### config.mk
export PLATFORM = ihp-sg13g2
export DESIGN_NAME = fp_divider_seq
export DESIGN_NICKNAME = d
export VERILOG_FILES = /design/src/rtl/fp_pkg.sv /design/src/rtl/fp_div_round.sv /design/src/rtl/fp_divider_seq.sv
export SDC_FILE = /design/constraint.sdc
export NUM_CORES = 1
export LEC_CHECK = 0
export BUFFER_PORTS_ARGS = -buffer_cell sg13g2_buf_2
export CAP_MARGIN = 20
export CORE_MARGIN = 18
export CORE_UTILIZATION = 47
export CTS_CLUSTER_SIZE = 6
export DETAILED_ROUTE_END_ITERATION = 16
export HOLD_SLACK_MARGIN = 0.08
export PLACE_DENSITY = 0.79
export RECOVER_POWER = 50
export REMOVE_ABC_BUFFERS = 1
export SETUP_SLACK_MARGIN = 0.5
export SLEW_MARGIN = 20
export SYNTH_ARGS = -nofsm -noshare
export SYNTH_HDL_FRONTEND = slang
export SYNTH_SLANG_ARGS = --single-unit
### constraint.sdc
create_clock -name CLK -period 2.16 [get_ports CLK]
set_input_delay 0.432 -clock CLK [delete_from_list [all_inputs] [get_ports CLK]]
set_output_delay 0.432 -clock CLK [all_outputs]
set_load 0.05 [all_outputs]
### src/rtl/fp_pkg.sv
// Shared constants, rounding-mode encodings and FSM states for the
// sequential single-precision divider.
package fp_pkg;

  localparam int BIAS   = 127;
  localparam int EXP_W  = 8;
  localparam int MANT_W = 23;
  localparam logic [31:0] QNAN = 32'h7FC0_0000;

  localparam logic [1:0] RM_RNE = 2'b00;
  localparam logic [1:0] RM_RTZ = 2'b01;
  localparam logic [1:0] RM_RUP = 2'b10;
  localparam logic [1:0] RM_RDN = 2'b11;

  // Quotient bit index at which DIVIDE hands over to ROUND
  localparam int ITER_LAST = 25;

  typedef enum logic [2:0] {
    S_IDLE,
    S_CHECK,
    S_DIVIDE,
    S_ROUND,
    S_DONE
  } state_e;

endpackage

### src/rtl/fp_div_round.sv
// Combinational rounding plus overflow/underflow resolution for the divider.
// Takes the normalized 23-bit fraction (hidden bit implied) and a signed exponent.
module fp_div_round
  import fp_pkg::*;
(
  input  logic [MANT_W-1:0] mant_i,
  input  logic              round_i,
  input  logic              sticky_i,
  input  logic              sign_i,
  input  logic signed [9:0] exp_i,
  input  logic [1:0]        rmode_i,
  output logic [EXP_W-1:0]  exp_o,
  output logic [MANT_W-1:0] mant_o,
  output logic              overflow_o,
  output logic              underflow_o,
  output logic              inexact_o,
  output logic              zero_o
);

  logic              lost;
  logic              inc;
  logic [MANT_W:0]   frac_inc;
  logic              carry;
  logic signed [9:0] exp_r;
  logic              inf_sel;

  always_comb begin
    lost = round_i | sticky_i;
    case (rmode_i)
      RM_RNE:  inc = round_i & (sticky_i | mant_i[0]);
      RM_RTZ:  inc = 1'b0;
      RM_RUP:  inc = lost & ~sign_i;
      default: inc = lost & sign_i;
    endcase

    // A carry out of the fraction leaves it all-zero, i.e. mantissa 1.0
    frac_inc = {1'b0, mant_i} + {{MANT_W{1'b0}}, inc};
    carry    = frac_inc[MANT_W];
    exp_r    = exp_i + $signed({9'd0, carry});

    inf_sel = (rmode_i == RM_RNE) |
              ((rmode_i == RM_RUP) & ~sign_i) |
              ((rmode_i == RM_RDN) & sign_i);

    exp_o       = exp_r[EXP_W-1:0];
    mant_o      = frac_inc[MANT_W-1:0];
    overflow_o  = 1'b0;
    underflow_o = 1'b0;
    inexact_o   = lost;
    zero_o      = 1'b0;

    if (exp_r >= 10'sd255) begin
      overflow_o = 1'b1;
      inexact_o  = 1'b1;
      exp_o      = inf_sel ? 8'hFF : 8'hFE;
      mant_o     = inf_sel ? '0 : '1;
    end else if (exp_r <= 10'sd0) begin
      underflow_o = 1'b1;
      inexact_o   = 1'b1;
      zero_o      = 1'b1;
      exp_o       = '0;
      mant_o      = '0;
    end
  end

endmodule

### src/rtl/fp_divider_seq.sv
// Sequential single-precision divider: special-operand check, 26-cycle
// restoring mantissa division, then a single rounding cycle.
module fp_divider_seq
  import fp_pkg::*;
(
  input  logic              CLK,
  input  logic              RST,
  input  logic              start,
  input  logic              Sx,
  input  logic              Sy,
  input  logic [EXP_W-1:0]  Ex,
  input  logic [EXP_W-1:0]  Ey,
  input  logic [MANT_W-1:0] Mx,
  input  logic [MANT_W-1:0] My,
  input  logic [1:0]        R_mode,
  output logic              busy,
  output logic              done,
  output logic              Sz,
  output logic [EXP_W-1:0]  Ez,
  output logic [MANT_W-1:0] Mz,
  output logic              invalid_flag,
  output logic              divzero_flag,
  output logic              overflow_flag,
  output logic              underflow_flag,
  output logic              inexact_flag,
  output logic              zero_flag
);

  state_e state_q, state_d;
  logic [4:0] cnt_q, cnt_d;

  logic              sx_q, sy_q;
  logic [EXP_W-1:0]  ex_q, ey_q;
  logic [MANT_W-1:0] mx_q, my_q;
  logic [1:0]        rm_q;
  logic [24:0]       rem_q, rem_d;
  logic [25:0]       quot_q, quot_d;

  logic              sz_q, sz_d;
  logic [EXP_W-1:0]  ez_q, ez_d;
  logic [MANT_W-1:0] mz_q, mz_d;
  logic inv_q, inv_d, dz_q, dz_d, ov_q, ov_d, un_q, un_d, ix_q, ix_d, zf_q, zf_d;

  logic accept, iterate, load_spec, load_rnd;

  // Operand classification; subnormals count as zero
  logic x_nan, y_nan, x_inf, y_inf, x_zero, y_zero, special, sign_q;
  assign x_nan   = (ex_q == '1) && (mx_q != '0);
  assign y_nan   = (ey_q == '1) && (my_q != '0);
  assign x_inf   = (ex_q == '1) && (mx_q == '0);
  assign y_inf   = (ey_q == '1) && (my_q == '0);
  assign x_zero  = (ex_q == '0);
  assign y_zero  = (ey_q == '0);
  assign special = x_nan | y_nan | x_inf | y_inf | x_zero | y_zero;
  assign sign_q  = sx_q ^ sy_q;

  always_ff @(posedge CLK) begin
    if (RST) begin
      state_q <= S_IDLE;
      cnt_q   <= '0;
    end else begin
      state_q <= state_d;
      cnt_q   <= cnt_d;
    end
  end

  always_comb begin
    state_d = state_q;
    cnt_d   = cnt_q;
    case (state_q)
      S_IDLE: begin
        cnt_d = '0;
        if (start) state_d = S_CHECK;
      end
      S_CHECK: begin
        if (special) state_d = S_DONE;
        else begin
          state_d = S_DIVIDE;
          cnt_d   = 5'd1;
        end
      end
      S_DIVIDE: begin
        cnt_d = cnt_q + 5'd1;
        if (cnt_q == 5'(ITER_LAST)) state_d = S_ROUND;
      end
      S_ROUND: state_d = S_DONE;
      S_DONE:  state_d = S_IDLE;
      default: state_d = S_IDLE;
    endcase
  end

  always_comb begin
    busy      = (state_q != S_IDLE);
    done      = (state_q == S_DONE);
    accept    = (state_q == S_IDLE) && start;
    iterate   = ((state_q == S_CHECK) && !special) || (state_q == S_DIVIDE);
    load_spec = (state_q == S_CHECK) && special;
    load_rnd  = (state_q == S_ROUND);
  end

  // Restoring division: the first quotient bit is produced already in CHECK
  logic [23:0] div_y;
  logic        rem_ge;
  logic [23:0] rem_sub;

  always_comb begin
    div_y   = {1'b1, my_q};
    rem_ge  = (rem_q >= {1'b0, div_y});
    rem_sub = rem_ge ? 24'(rem_q - {1'b0, div_y}) : rem_q[23:0];
    rem_d   = rem_q;
    quot_d  = quot_q;
    if (accept) begin
      rem_d  = {2'b01, Mx};
      quot_d = '0;
    end else if (iterate) begin
      rem_d  = {rem_sub, 1'b0};
      quot_d = {quot_q[24:0], rem_ge};
    end
  end

  always_ff @(posedge CLK) begin
    if (accept) begin
      sx_q <= Sx;
      sy_q <= Sy;
      ex_q <= Ex;
      ey_q <= Ey;
      mx_q <= Mx;
      my_q <= My;
      rm_q <= R_mode;
    end
    rem_q  <= rem_d;
    quot_q <= quot_d;
  end

  // Normalization of the quotient ahead of rounding
  logic signed [9:0] exp_w, exp_n;
  logic              q_hi, rnd_n, sticky_n;
  logic [MANT_W-1:0] frac_n;

  always_comb begin
    q_hi     = quot_q[25];
    exp_w    = $signed({2'b00, ex_q}) - $signed({2'b00, ey_q}) + $signed(10'(BIAS));
    exp_n    = q_hi ? exp_w : exp_w - 10'sd1;
    frac_n   = q_hi ? quot_q[24:2] : quot_q[23:1];
    rnd_n    = q_hi ? quot_q[1] : quot_q[0];
    sticky_n = (q_hi & quot_q[0]) | (rem_q != '0);
  end

  logic [EXP_W-1:0]  r_exp;
  logic [MANT_W-1:0] r_mant;
  logic r_ov, r_un, r_ix, r_zero;

  fp_div_round u_round (
    .mant_i      (frac_n),
    .round_i     (rnd_n),
    .sticky_i    (sticky_n),
    .sign_i      (sign_q),
    .exp_i       (exp_n),
    .rmode_i     (rm_q),
    .exp_o       (r_exp),
    .mant_o      (r_mant),
    .overflow_o  (r_ov),
    .underflow_o (r_un),
    .inexact_o   (r_ix),
    .zero_o      (r_zero)
  );

  always_comb begin
    {sz_d, ez_d, mz_d} = {sz_q, ez_q, mz_q};
    {inv_d, dz_d, ov_d, un_d, ix_d, zf_d} = {inv_q, dz_q, ov_q, un_q, ix_q, zf_q};
    if (load_spec) begin
      {inv_d, dz_d, ov_d, un_d, ix_d, zf_d} = '0;
      if (x_nan || y_nan || (x_zero && y_zero) || (x_inf && y_inf)) begin
        {sz_d, ez_d, mz_d} = QNAN;
        inv_d = 1'b1;
      end else if (x_inf || y_zero) begin
        {sz_d, ez_d, mz_d} = {sign_q, 8'hFF, 23'h0};
        dz_d = y_zero & ~x_inf;
      end else begin
        {sz_d, ez_d, mz_d} = {sign_q, 31'h0};
        zf_d = 1'b1;
      end
    end else if (load_rnd) begin
      {sz_d, ez_d, mz_d} = {sign_q, r_exp, r_mant};
      {inv_d, dz_d, ov_d, un_d, ix_d, zf_d} = {2'b00, r_ov, r_un, r_ix, r_zero};
    end
  end

  always_ff @(posedge CLK) begin
    if (RST) begin
      {sz_q, ez_q, mz_q} <= '0;
      {inv_q, dz_q, ov_q, un_q, ix_q, zf_q} <= '0;
    end else begin
      {sz_q, ez_q, mz_q} <= {sz_d, ez_d, mz_d};
      {inv_q, dz_q, ov_q, un_q, ix_q, zf_q} <= {inv_d, dz_d, ov_d, un_d, ix_d, zf_d};
    end
  end

  assign Sz             = sz_q;
  assign Ez             = ez_q;
  assign Mz             = mz_q;
  assign invalid_flag   = inv_q;
  assign divzero_flag   = dz_q;
  assign overflow_flag  = ov_q;
  assign underflow_flag = un_q;
  assign inexact_flag   = ix_q;
  assign zero_flag      = zf_q;

endmodule

==> impl_results.md, run 1 <==
- Status: complete, but fails checks
- Violations in the final reports: max-fanout violations, negative setup slack
- Fin. max-slew vios: 0
- Tmin final: ~2.6 ns
- N_diodes: 0
- Setup tns final: -14.43 ns
- Critical-path top delay cell: dfrbpq_2
- PortBufs: about 110
- Post-synth cell types: 43
- Multiplexer share of the synthesized area: 0.0578
- Clock sinks: approximately 160
- # Taps: 0
- Vias in the first global route: 11300
- Hpwl dp: 33700 µm
- Synthesis Warnings: 1
- First-pass GRT wire length: 72800 µm
- Max_cap viols: 0
- Final Hold Fails: 0
- Fillers: 2027
- Gpl congestion: between 0.4 and 0.5
- Post-synth top cells: 163 x dfrbpq_1, 136 x nand2_1, 127 x o21ai_1, 82 x nor2_1, 81 x inv_1
- Slew headroom: 0.845
- Clock Latency Late Sink: 0.37 ns
- Iter 0 DRT Violations: 995
- DP Worst Slack: -0.213 ns
- Total power density per cell area: 507 nW/µm²
- Post-route setup slack: -0.453 ns
- IO Pins: 109
- CP Class: flip-flop to flip-flop
- Area fraction in and, or, nand and nor cells after synthesis: 0.255
- Worst Setup End Kind: flip-flop
- Clock transition at the registers of the reported paths: around 0.030 ns
- Iteration count of the initial detailed-routing pass: 6
- RSZ-0062 raised after global routing: yes
- Worst path most repeated cell: buf_1
- DRC viols: 0
- Vias: around 12000
- Slew @ Worst Pin: roughly 0.39 ns
- Die Area: roughly 58000 µm²
- Most common cell in the netlist: dfrbpq_1
- Root Driver: buf_8
- Pwr Total: about 13 mW
- Reg2reg setup slack: -0.45 ns
- FF+latch count, synth: around 160
- Die Y: ~240 µm
- Initial Utilization: 0.474
- Syn avg cell area: about 15 µm²
- Routed WL per cell: 24.7 µm
- Crit Path Max Fanout: 4
- Ys flop type: dfrbpq_1
- Fmax: approximately 0.38 GHz
- Hold slack: about 0.22 ns
- Worst vdd ir: 13.7 mV
- CP required: around 2.4 ns
- H-tree depth: 5
- Largest family of logic cells by synthesized area: simple AND/OR/NAND/NOR gates
- # hold bufs at CTS: 0
- Wirelength, routed: approximately 48000 µm
- Area share of the largest cell type after synthesis: 0.403
- Rows: between 50 and 60
- Synth Cell Area: roughly 20000 µm²
- Layout Nets: ~2000
- Xor/xnor share of the synthesized area: 0.0542
- CP max stage delay: between 0.2 and 0.25 ns
- Routed Antenna Nets: 0
- R2R cell count: 28
- Seq/Total Area, Yosys: 0.403
- DIE WIDTH: between 200 and 250 µm
- Max-fanout violation count: 1
- Cells after synthesis: ~1300
- Clock buffer depth: 3
- Lkg Pwr: around 1200 nW
- CTS tree: done
- Initial antenna violation count: 0
- Final setup violation count: just under 60
- Pin count of the biggest net entering global routing: 17
- Worst setup SP type: flip-flop
- GRT overflow: 0
- End of the critical path: rem_q[4]
- Fin crit share: 1.21
- R2R Path End: rem_q[4]
- Setup crit start: rem_q[1]
- RR Startpoint: rem_q[1]
- Compound-Gate Fraction of Synth Area: 0.134
- Top cells by area, synth: dfrbpq_1 40%, o21ai_1 5.8%, mux2_1 5.7%
- Area leader, netlist: dfrbpq_1
- Area added between synthesis and finish: 33.9%
- Hold WC Path Type: input port to flip-flop
- Setup Skew: between 0.01 and 0.015 ns
- GRT Overall Usage: 0.105
- DR vias/cell: 6.05
- Core Box Area: approximately 42000 µm²
- Critical Path AT: 2.85 ns
- Share of cells above drive strength 1: 0.163
- CTS Buf Count: 49
[critical path: cells and delay by family, from the launching register on]
family | cells | cell delay, ns
flip-flops | 1 | 0.23
AND/OR/NAND/NOR | 3 | 0.24
buffers and inverters | 21 | 1.53
XOR/XNOR | 2 | 0.26
AO/OA/AOI/OAI | 2 | 0.23
[power by group]
part / internal [mW] / switching, mW
sequential: 4.67 / 0.276
combinational: 2.60 / 2.67
clock: 2.20 / 1.03
total: 9.47 / 3.97
[area by class of cell]
cell class | count | area [µm²] | area share
Clock buffer | 49 | 1500 | 0.0567
Clock inverter | 3 | 16.3 | 0.000615
Inverter | 83 | 463 | 0.0174
Multi-Input combinational cell | 948 | 10200 | 0.386
Sequential cell | 163 | 8020 | 0.302
Tie cell | 163 | 1180 | 0.0446
Timing Repair Buffer | 555 | 5120 | 0.193
[how the worst min path moves through the flow]
stage / start / end / slack (ns) / cells past startpoint
after floorplan: cnt_q[4] / cnt_q[4] / 0.27 / 2
after global placement: zero_flag / zero_flag / 0.29 / 2
after detailed placement: zero_flag / zero_flag / 0.29 / 2
after CTS: My[4] / my_q[4] / 0.19 / 3
after global routing: My[4] / my_q[4] / 0.19 / 3
final: My[4] / my_q[4] / 0.22 / 3
[placed cells by master (no fill, tap or decap), types with 15 or more instances in the layout]
cell and count:
buf_1 376, buf_2 130, nor2b_1 32, o21ai_1 127, nor4_1 18, nand2_2 22
a22oi_1 38, nand3_1 55, tiehi 163, a221oi_1 32, mux2_1 62, inv_1 82
and3_1 15, xnor2_1 52, nor3_1 25, dfrbpq_1 146, nand2b_1 24, nand2_1 115
xor2_1 22, buf_16 21, buf_8 71, nor2_1 77, and2_1 24, a21oi_1 47
nand3b_1 27, nand4_1 45, dfrbpq_2 17
[cells by family after synthesis]
family,Yosys count
AO/OA/AOI/OAI,260
multiplexers,63
AND/OR/NAND/NOR,551
XOR/XNOR,74
flip-flops,163
other,1
buffers and inverters,208
[per-layer routing]
layer	track usage	part of all wire	wire length, µm
Metal5	0	0.00043	21
Metal4	0.00639	0.089	4320
Metal3	0.150	0.39	19000
Metal2	0.277	0.52	25100
[stage by stage]
step / util / instances / instance area [µm²]
CTS: 0.615 / 1928 / 25700
detailed placement: 0.545 / 1750 / 22800
finish: 0.634 / 1964 / 26500
floorplan: - / 1357 / 19500
global placement: 0.545 / 1750 / 22800
global route: 0.634 / 1964 / 26500
[state kept, by name (all words and copies together), names as in the netlist, 3 cells and up]
name,cells
Ez,8
Mz,23
cnt_q,5
ex_q,8
ey_q,8
mx_q,23
my_q,23
quot_q,26
rem_q,25
state_q,3
[timing repair]
action / in CTS / in global routing
setup buffers: 126 / 36
gates resized for setup: 81 / 112
pin swaps: 93 / 91
setup endpoints to repair: 87 / 87
cloned: 0 / 0
Note: power is estimated with default switching activity, not from simulation.
==> run 2: changes to the inputs <==
Settings changed: ABC_AREA set to 1, CORE_UTILIZATION 47 to 45, PLACE_DENSITY 0.79 to 0.77.
==> run 2 against run 1 <==
Net effect:
- the run still ends with max-fanout violations, negative setup slack unresolved
- clock skew fell by 0.0012 ns
- power rose by 52%
- clock power barely moved
- cell count rose by 11%
- critical endpoint is now rem_q[12]
- wire length rose by 6.5%
- critical path depth rose by 10
- fmax fell by 27%
- highest routed layer unchanged
- combinational power rose by 120%
- area after synthesis fell by 8.9%
==> impl_results.md, run 2 <==
- Hpwl dp: 29600 µm (-12%)
- DR vias/cell: 5.63 (-6.9%)
- Max_cap viols: 0 (unchanged)
- Critical Path AT: 3.83 ns (+0.98 ns)
- Violations in the final reports: max-fanout violations, negative setup slack
- Setup crit start: rem_q[1]
- Pwr Total: 20.4 mW (+52%)
- Pin count of the biggest net entering global routing: 17 (unchanged)
- Biggest register: quot_q
- Hold Crit Start: My[14]
- Final Hold Fails: 0 (unchanged)
- Synthesis Warnings: 1 (unchanged)
- Vias: 12300 (+3.5%)
- Die Area: 55800 µm² (-4.1%)
- Tmin final: 3.58 ns (+0.964 ns)
- N_diodes: 0 (unchanged)
- Worst vdd ir: 22.1 mV (+61%)
- Setup tns final: -70.98 ns (-56.56 ns)
- Core Box Area: 39200 µm² (-6.2%)
- CTS tree: done
- Cells after synthesis: 1284 (-2.7%)
- Die Y: 236 µm (-2.1%)
- Share of cells above drive strength 1: 0.193 (+0.0293)
- IO Pins: 109 (unchanged)
- Wirelength, routed: 51600 µm (+6.5%)
- Lkg Pwr: 981 nW (-15%)
- Critical-path top delay cell: dfrbpq_1
- Root Driver: buf_8
- Syn avg cell area: 14.1 µm² (-6.4%)
- Multi-input logic area: 9010 µm² (-12%)
- Area share of the largest cell type after synthesis: 0.442 (+0.0394)
- Top cells by area, synth: dfrbpq_1 44%, nand2_1 12%, o21ai_1 8.1%
- Slew headroom: 0.834 (-0.0108)
- Initial Utilization: 0.460 (-0.0138)
- Area added between synthesis and finish: 48.5%
- DR WL Metal4: 7380 µm (+71%)
- CP Class: flip-flop to flip-flop
- Rows: 52 (-3.7%)
- Post-route setup slack: -1.42 ns (-0.964 ns)
- Area leader, netlist: dfrbpq_1
- Vias in the first global route: 11500 (+2.3%)
- Worst path most repeated cell: buf_1
- Slew @ Worst Pin: 0.415 ns (+0.0271 ns)
- Initial antenna violation count: 0 (unchanged)
- Storage element area: 8000 µm² (-0.16%)
- Clock Latency Late Sink: 0.38 ns (about the same)
- Commonest non-fill, non-tap cell in the layout: buf_1
- Iteration count of the initial detailed-routing pass: 5 (-1)
- CP required: 2.41 ns (about the same)
- Layout Nets: 2252 (+11%)
- RR Startpoint: rem_q[1]
- PortBufs: 108 (unchanged)
- DIE WIDTH: 236 µm (-2.1%)
- Metal2 wire length: 25400 µm (+1.3%)
- DRC viols: 0 (unchanged)
- Clock sinks: 163 (unchanged)
- Fillers: 1816 (-10%)
- Clock buffer depth: 3 (unchanged)
- Final setup violation count: 60 (+1.7%)
- Fmax: 0.280 GHz (-27%)
- Routed Antenna Nets: 0 (unchanged)
- Hold slack: 0.221 ns (+0.00249 ns)
- Setup Skew: 0.00930 ns (-0.00122 ns)
- Gpl congestion: 0.520 (+7.1%)
- Most common cell in the netlist: nand2_1
- CP max stage delay: 0.18 ns (-0.05 ns)
- Status: complete, but fails checks
- Worst Setup End Kind: flip-flop
- Max reg flops: 26 (unchanged)
- Largest regs: quot_q x26, rem_q x25
- GRT Overall Usage: 0.114 (+0.00933)
- Hold WC Path Type: input port to flip-flop
- FF+latch count, synth: 163 (unchanged)
- GRT overflow: 0 (unchanged)
- Synth Cell Area: 18000 µm² (-8.9%)
- Routed WL per cell: 23.6 µm (-4.2%)
- Clock transition at the registers of the reported paths: 0.03 ns (about the same)
- First-pass GRT wire length: 74800 µm (+2.7%)
- # Taps: 0 (unchanged)
- Metal3 WL: 18800 µm (-1.1%)
- CTS Buf Count: 49 (unchanged)
- Total power density per cell area: 761 nW/µm² (+50%)
- Max-fanout violation count: 1 (unchanged)
- Fin crit share: 1.66 (+0.446)
- H-tree depth: 5 (unchanged)
- RSZ-0062 raised after global routing: yes
- Fin. max-slew vios: 0 (unchanged)
- DP Worst Slack: -0.964 ns (-0.751 ns)
- Worst setup SP type: flip-flop
- Iter 0 DRT Violations: 1106 (+11%)
- Crit Path Max Fanout: 3 (-1)
- Most frequent cells in the layout: 579 x buf_1, 215 x nand2_1, 163 x tiehi
- Ys flop type: dfrbpq_1
- Post-synth cell types: 32 (-26%)
- Seq/Total Area, Yosys: 0.442 (+0.0394)
- Post-synth top cells: 289 x nand2_1, 163 x dfrbpq_1, 162 x o21ai_1, 135 x inv_1, 72 x nor2_1
-- run 2: cell count changes after synthesis, moves of 29 or more --
cell	change
nand2_1	+153
inv_1	+54
mux2_1	-46
o21ai_1	+35
buf_1	-32
a221oi_1	-31
nand2_2	+29
-- run 2: kinds of logic after synthesis --
| kind of cell | Yosys count | synth area share |
|---|---|---|
| AO/OA/AOI/OAI | 279 | 0.151 |
| AND/OR/NAND/NOR | 553 | 0.253 |
| multiplexers | 16 | 0.0161 |
| buffers and inverters | 206 | 0.0840 |
| XOR/XNOR | 66 | 0.0531 |
| other | 1 | 0.000402 |
| flip-flops | 163 | 0.442 |
-- run 2: cell type report --
type	instances	share of cell area
clock buffers	49	0.0561
repair buffers	752	0.234
flip-flops and latches	163	0.299
clock inverters	3	0.000609
multi-input cells	914	0.336
tie cells	163	0.0441
inverters	140	0.0305
-- run 2: power by group --
group	switching [mW]	total (mW)	internal [mW]
Combinational	6.21	11.6	5.37
Clock	1.05	3.25	2.20
Sequential	0.357	5.57	5.21
-- run 2: per-layer routing --
metal,share of wire,up-vias,track usage
Metal5,0.00017,-,0.0000626
Metal4,0.14,2,0.0279
Metal3,0.36,874,0.153
Metal2,0.49,5452,0.293
Metal1,-,5965,-
-- run 2: path summary, 6_finish.rpt --
check,to,slack (ns),cells after the start
worst max-delay path,rem_q[12],-1.42,38
worst min-delay path,my_q[14],0.22,3
worst max register to register,rem_q[12],-1.42,38
worst min register to register,cnt_q[4],0.30,1
-- run 2: worst max-delay path, delay by kind of cell (launching register included) --
kind,cells,cell delay (ns)
buffers and inverters,22,1.74
AND/OR/NAND/NOR,10,0.93
AO/OA/AOI/OAI,5,0.47
flip-flops,1,0.18
XOR/XNOR,1,0.13
-- run 2: metrics by stage --
step	area [µm²]	std cells	util
2_1_floorplan	18500	1380	-
3_3_place_gp	22200	1835	0.566
3_5_place_dp	22200	1835	0.566
4_1_cts	25900	2143	0.661
5_1_grt	26800	2184	0.683
6_report	26800	2184	0.683
-- run 2: what timing repair did --
item	4_1_cts	5_1_grt
pin swaps	29	66
hold buffers	0	0
gates resized for setup	63	175
setup buffers	256	41
endpoints found under the setup margin	79	113
endpoints found under the hold margin	0	0
==> run 3: changes to the inputs <==
Settings changed: CELL_PAD_IN_SITES_DETAIL_PLACEMENT set to 1, CELL_PAD_IN_SITES_GLOBAL_PLACEMENT set to 1, CORE_UTILIZATION 45 to 42, PLACE_DENSITY 0.77 to 0.88.
==> run 3 against run 2 <==
Net effect:
- the run still ends with max-fanout violations, negative setup slack unresolved
- wire length is 54% higher
- via count grew 15%
- highest routed layer unchanged
- combinational power rose by 10%
- largest cell class unchanged
- fmax fell by 13%
- critical endpoint is now rem_q[10]
- sequential share of layout area decreased by 0.30 points
- count of clock-buffer cells in the layout is the same
==> impl_results.md, run 3 (synthesized netlist as in run 2, its figures left out) <==
- Hold slack: 0.210 ns (-0.0106 ns)
- Reg2reg setup slack: -1.94 ns (-0.52 ns)
- First-pass GRT wire length: 96400 µm (+29%)
- Biggest register: quot_q
- Die Area: 59200 µm² (+6.0%)
- Iter 0 DRT Violations: 1692 (+53%)
- PortBufs: 108 (unchanged)
- Worst Setup End Kind: flip-flop
- Worst vdd ir: 27.9 mV (+26%)
- CP Class: flip-flop to flip-flop
- DP Area: 22200 µm² (about the same)
- CP max stage delay: 0.24 ns (+0.06 ns)
- Setup Skew: 0.0161 ns (+0.00682 ns)
- Max-fanout violation count: 1 (unchanged)
- Die Y: 243 µm (+3.0%)
- Clock Latency Late Sink: 0.40 ns (+0.02 ns)
- Vias in the first global route: 12300 (+7.0%)
- Gpl congestion: 0.516 (-0.73%)
- Hold WC Path Type: input port to flip-flop
- Core Box Area: 42200 µm² (+7.6%)
- Final setup violation count: 60 (unchanged)
- Fillers: 3055 (+68%)
- RSZ-0062 raised after global routing: yes
- Total power density per cell area: 810 nW/µm² (+6.5%)
- Wirelength, routed: 79300 µm (+54%)
- Initial Utilization: 0.427 (-0.0324)
- Final Hold Fails: 0 (unchanged)
- N_diodes: 0 (unchanged)
- Worst path most repeated cell: buf_1
- Crit Path Max Fanout: 3 (unchanged)
- Most frequent cells in the layout: 503 x buf_1, 213 x nand2_1, 163 x tiehi
- DR vias/cell: 6.57 (+17%)
- CTS Buf Count: 49 (unchanged)
- Violations in the final reports: max-fanout violations, negative setup slack
- Clock sinks: 163 (unchanged)
- Fmax: 0.244 GHz (-13%)
- Hold Crit Start: My[18]
- Slew @ Worst Pin: 0.395 ns (-0.0203 ns)
- Delay-heaviest family, CP: buffers and inverters
- Iteration count of the initial detailed-routing pass: 5 (unchanged)
- Max_cap viols: 0 (unchanged)
- Design Area, Final: 27100 µm² (+1.1%)
- Routed Antenna Nets: 0 (unchanged)
- DIE WIDTH: 243 µm (+3.0%)
- Crit path buffers/inverters: 32 (+45%)
- Worst setup SP type: flip-flop
- Tmin final: 4.10 ns (+0.523 ns)
- GRT Overall Usage: 0.146 (+0.0316)
- Area added between synthesis and finish: 50.2%
- CTS tree: done
- Vias: 14100 (+15%)
- # Taps: 0 (unchanged)
- Clock buffer depth: 3 (unchanged)
- Lkg Pwr: 850 nW (-13%)
- Max reg flops: 26 (unchanged)
- Slew headroom: 0.842 (+0.00808)
- Share of cells above drive strength 1: 0.223 (+0.0298)
- Layout Nets: 2216 (-1.6%)
- Hpwl dp: 35600 µm (+20%)
- CP required: 2.42 ns (about the same)
- Clock transition at the registers of the reported paths: 0.03 ns (about the same)
- Critical Path AT: 4.36 ns (+0.53 ns)
- Rows: 54 (+3.8%)
- DRC viols: 0 (unchanged)
- IO Pins: 109 (unchanged)
- Routed WL per cell: 36.9 µm (+56%)
- Initial antenna violation count: 0 (unchanged)
- H-tree depth: 5 (unchanged)
- RR Startpoint: rem_q[2]
- Fin. max-slew vios: 0 (unchanged)
- GRT overflow: 0 (unchanged)
- Pin count of the biggest net entering global routing: 17 (unchanged)
- Setup crit start: rem_q[2]
- Fin crit share: 1.90 (+0.242)
- Post-route setup slack: -1.94 ns (-0.523 ns)
- Critical-path top delay cell: dfrbpq_1
- Largest regs: quot_q x26, rem_q x25
- Commonest non-fill, non-tap cell in the layout: buf_1
- # hold bufs at CTS: 0 (unchanged)
- Status: complete, but fails checks
- Root Driver: buf_8
==> run 3: changes by cell type in the layout (fill, tap and decap cells not counted), moves of 4 or more <==
cell	before	now
buf_8	54	82
buf_1	579	503
nor2_2	16	23
buf_2	138	154
dfrbpq_1	153	149
dfrbpq_2	10	14
nor2_1	58	51
buf_4	10	5
==> run 3: what timing repair did <==
action / CTS / global route
pin swaps: 26 / 68
cloned: 0 / 0
resized for setup: 82 / 245
setup endpoints to repair: 92 / 116
setup buffers: 163 / 92
==> run 3: worst min-delay path: cells and delay by family <==
| family | cells | cell delay, ns |
|---|---|---|
| AO/OA/AOI/OAI | 1 | 0.04 |
| buffers and inverters | 1 | 0.06 |
| AND/OR/NAND/NOR | 1 | 0.04 |
==> run 3: metal layers <==
layer	vias up	share of wire	wire, µm	track usage
Metal2	6819	0.51	40500	0.412
Metal1	5907	-	-	-
Metal3	1366	0.31	24300	0.162
Metal5	-	0.00049	39	0
Metal4	18	0.18	14400	0.0411
==> run 3: final cells by class <==
type | instances | area (µm²) | share of cell area
Clock buffer | 49 | 1500 | 0.0555
Timing Repair Buffer | 716 | 6500 | 0.240
Multi-Input combinational cell | 914 | 9080 | 0.335
Sequential cell | 163 | 8010 | 0.296
Inverter | 140 | 813 | 0.0300
Clock inverter | 3 | 16.3 | 0.000602
Tie cell | 163 | 1180 | 0.0436
==> run 3: final timing paths <==
check / endpoint / cells after the start
hold reg to reg: mx_q[12] / 2
setup reg to reg: rem_q[10] / 44
setup / recovery: rem_q[10] / 44
hold / removal: my_q[18] / 3
==> run 3: power by group <==
| part | internal (mW) | switching (mW) | total [mW] |
|---|---|---|---|
| sequential | 5.22 | 0.481 | 5.70 |
| clock | 2.21 | 1.24 | 3.45 |
| combinational | 5.52 | 7.30 | 12.8 |
==> run 3: per-stage QoR <==
stage	total power, mW	setup TNS, ns	std cells	setup slack, ns	util
6_report	22.0	-100.39	2148	-1.94	0.642
3_5_place_dp	12.8	-59.69	1841	-1.10	0.526
4_1_cts	17.7	-55.68	2056	-1.04	0.600
5_1_grt	22.8	-108.88	2148	-2.01	0.642
3_3_place_gp	12.3	-43.88	1841	-0.804	0.526
2_1_floorplan	9.70	-340.24	1380	-3.52	-
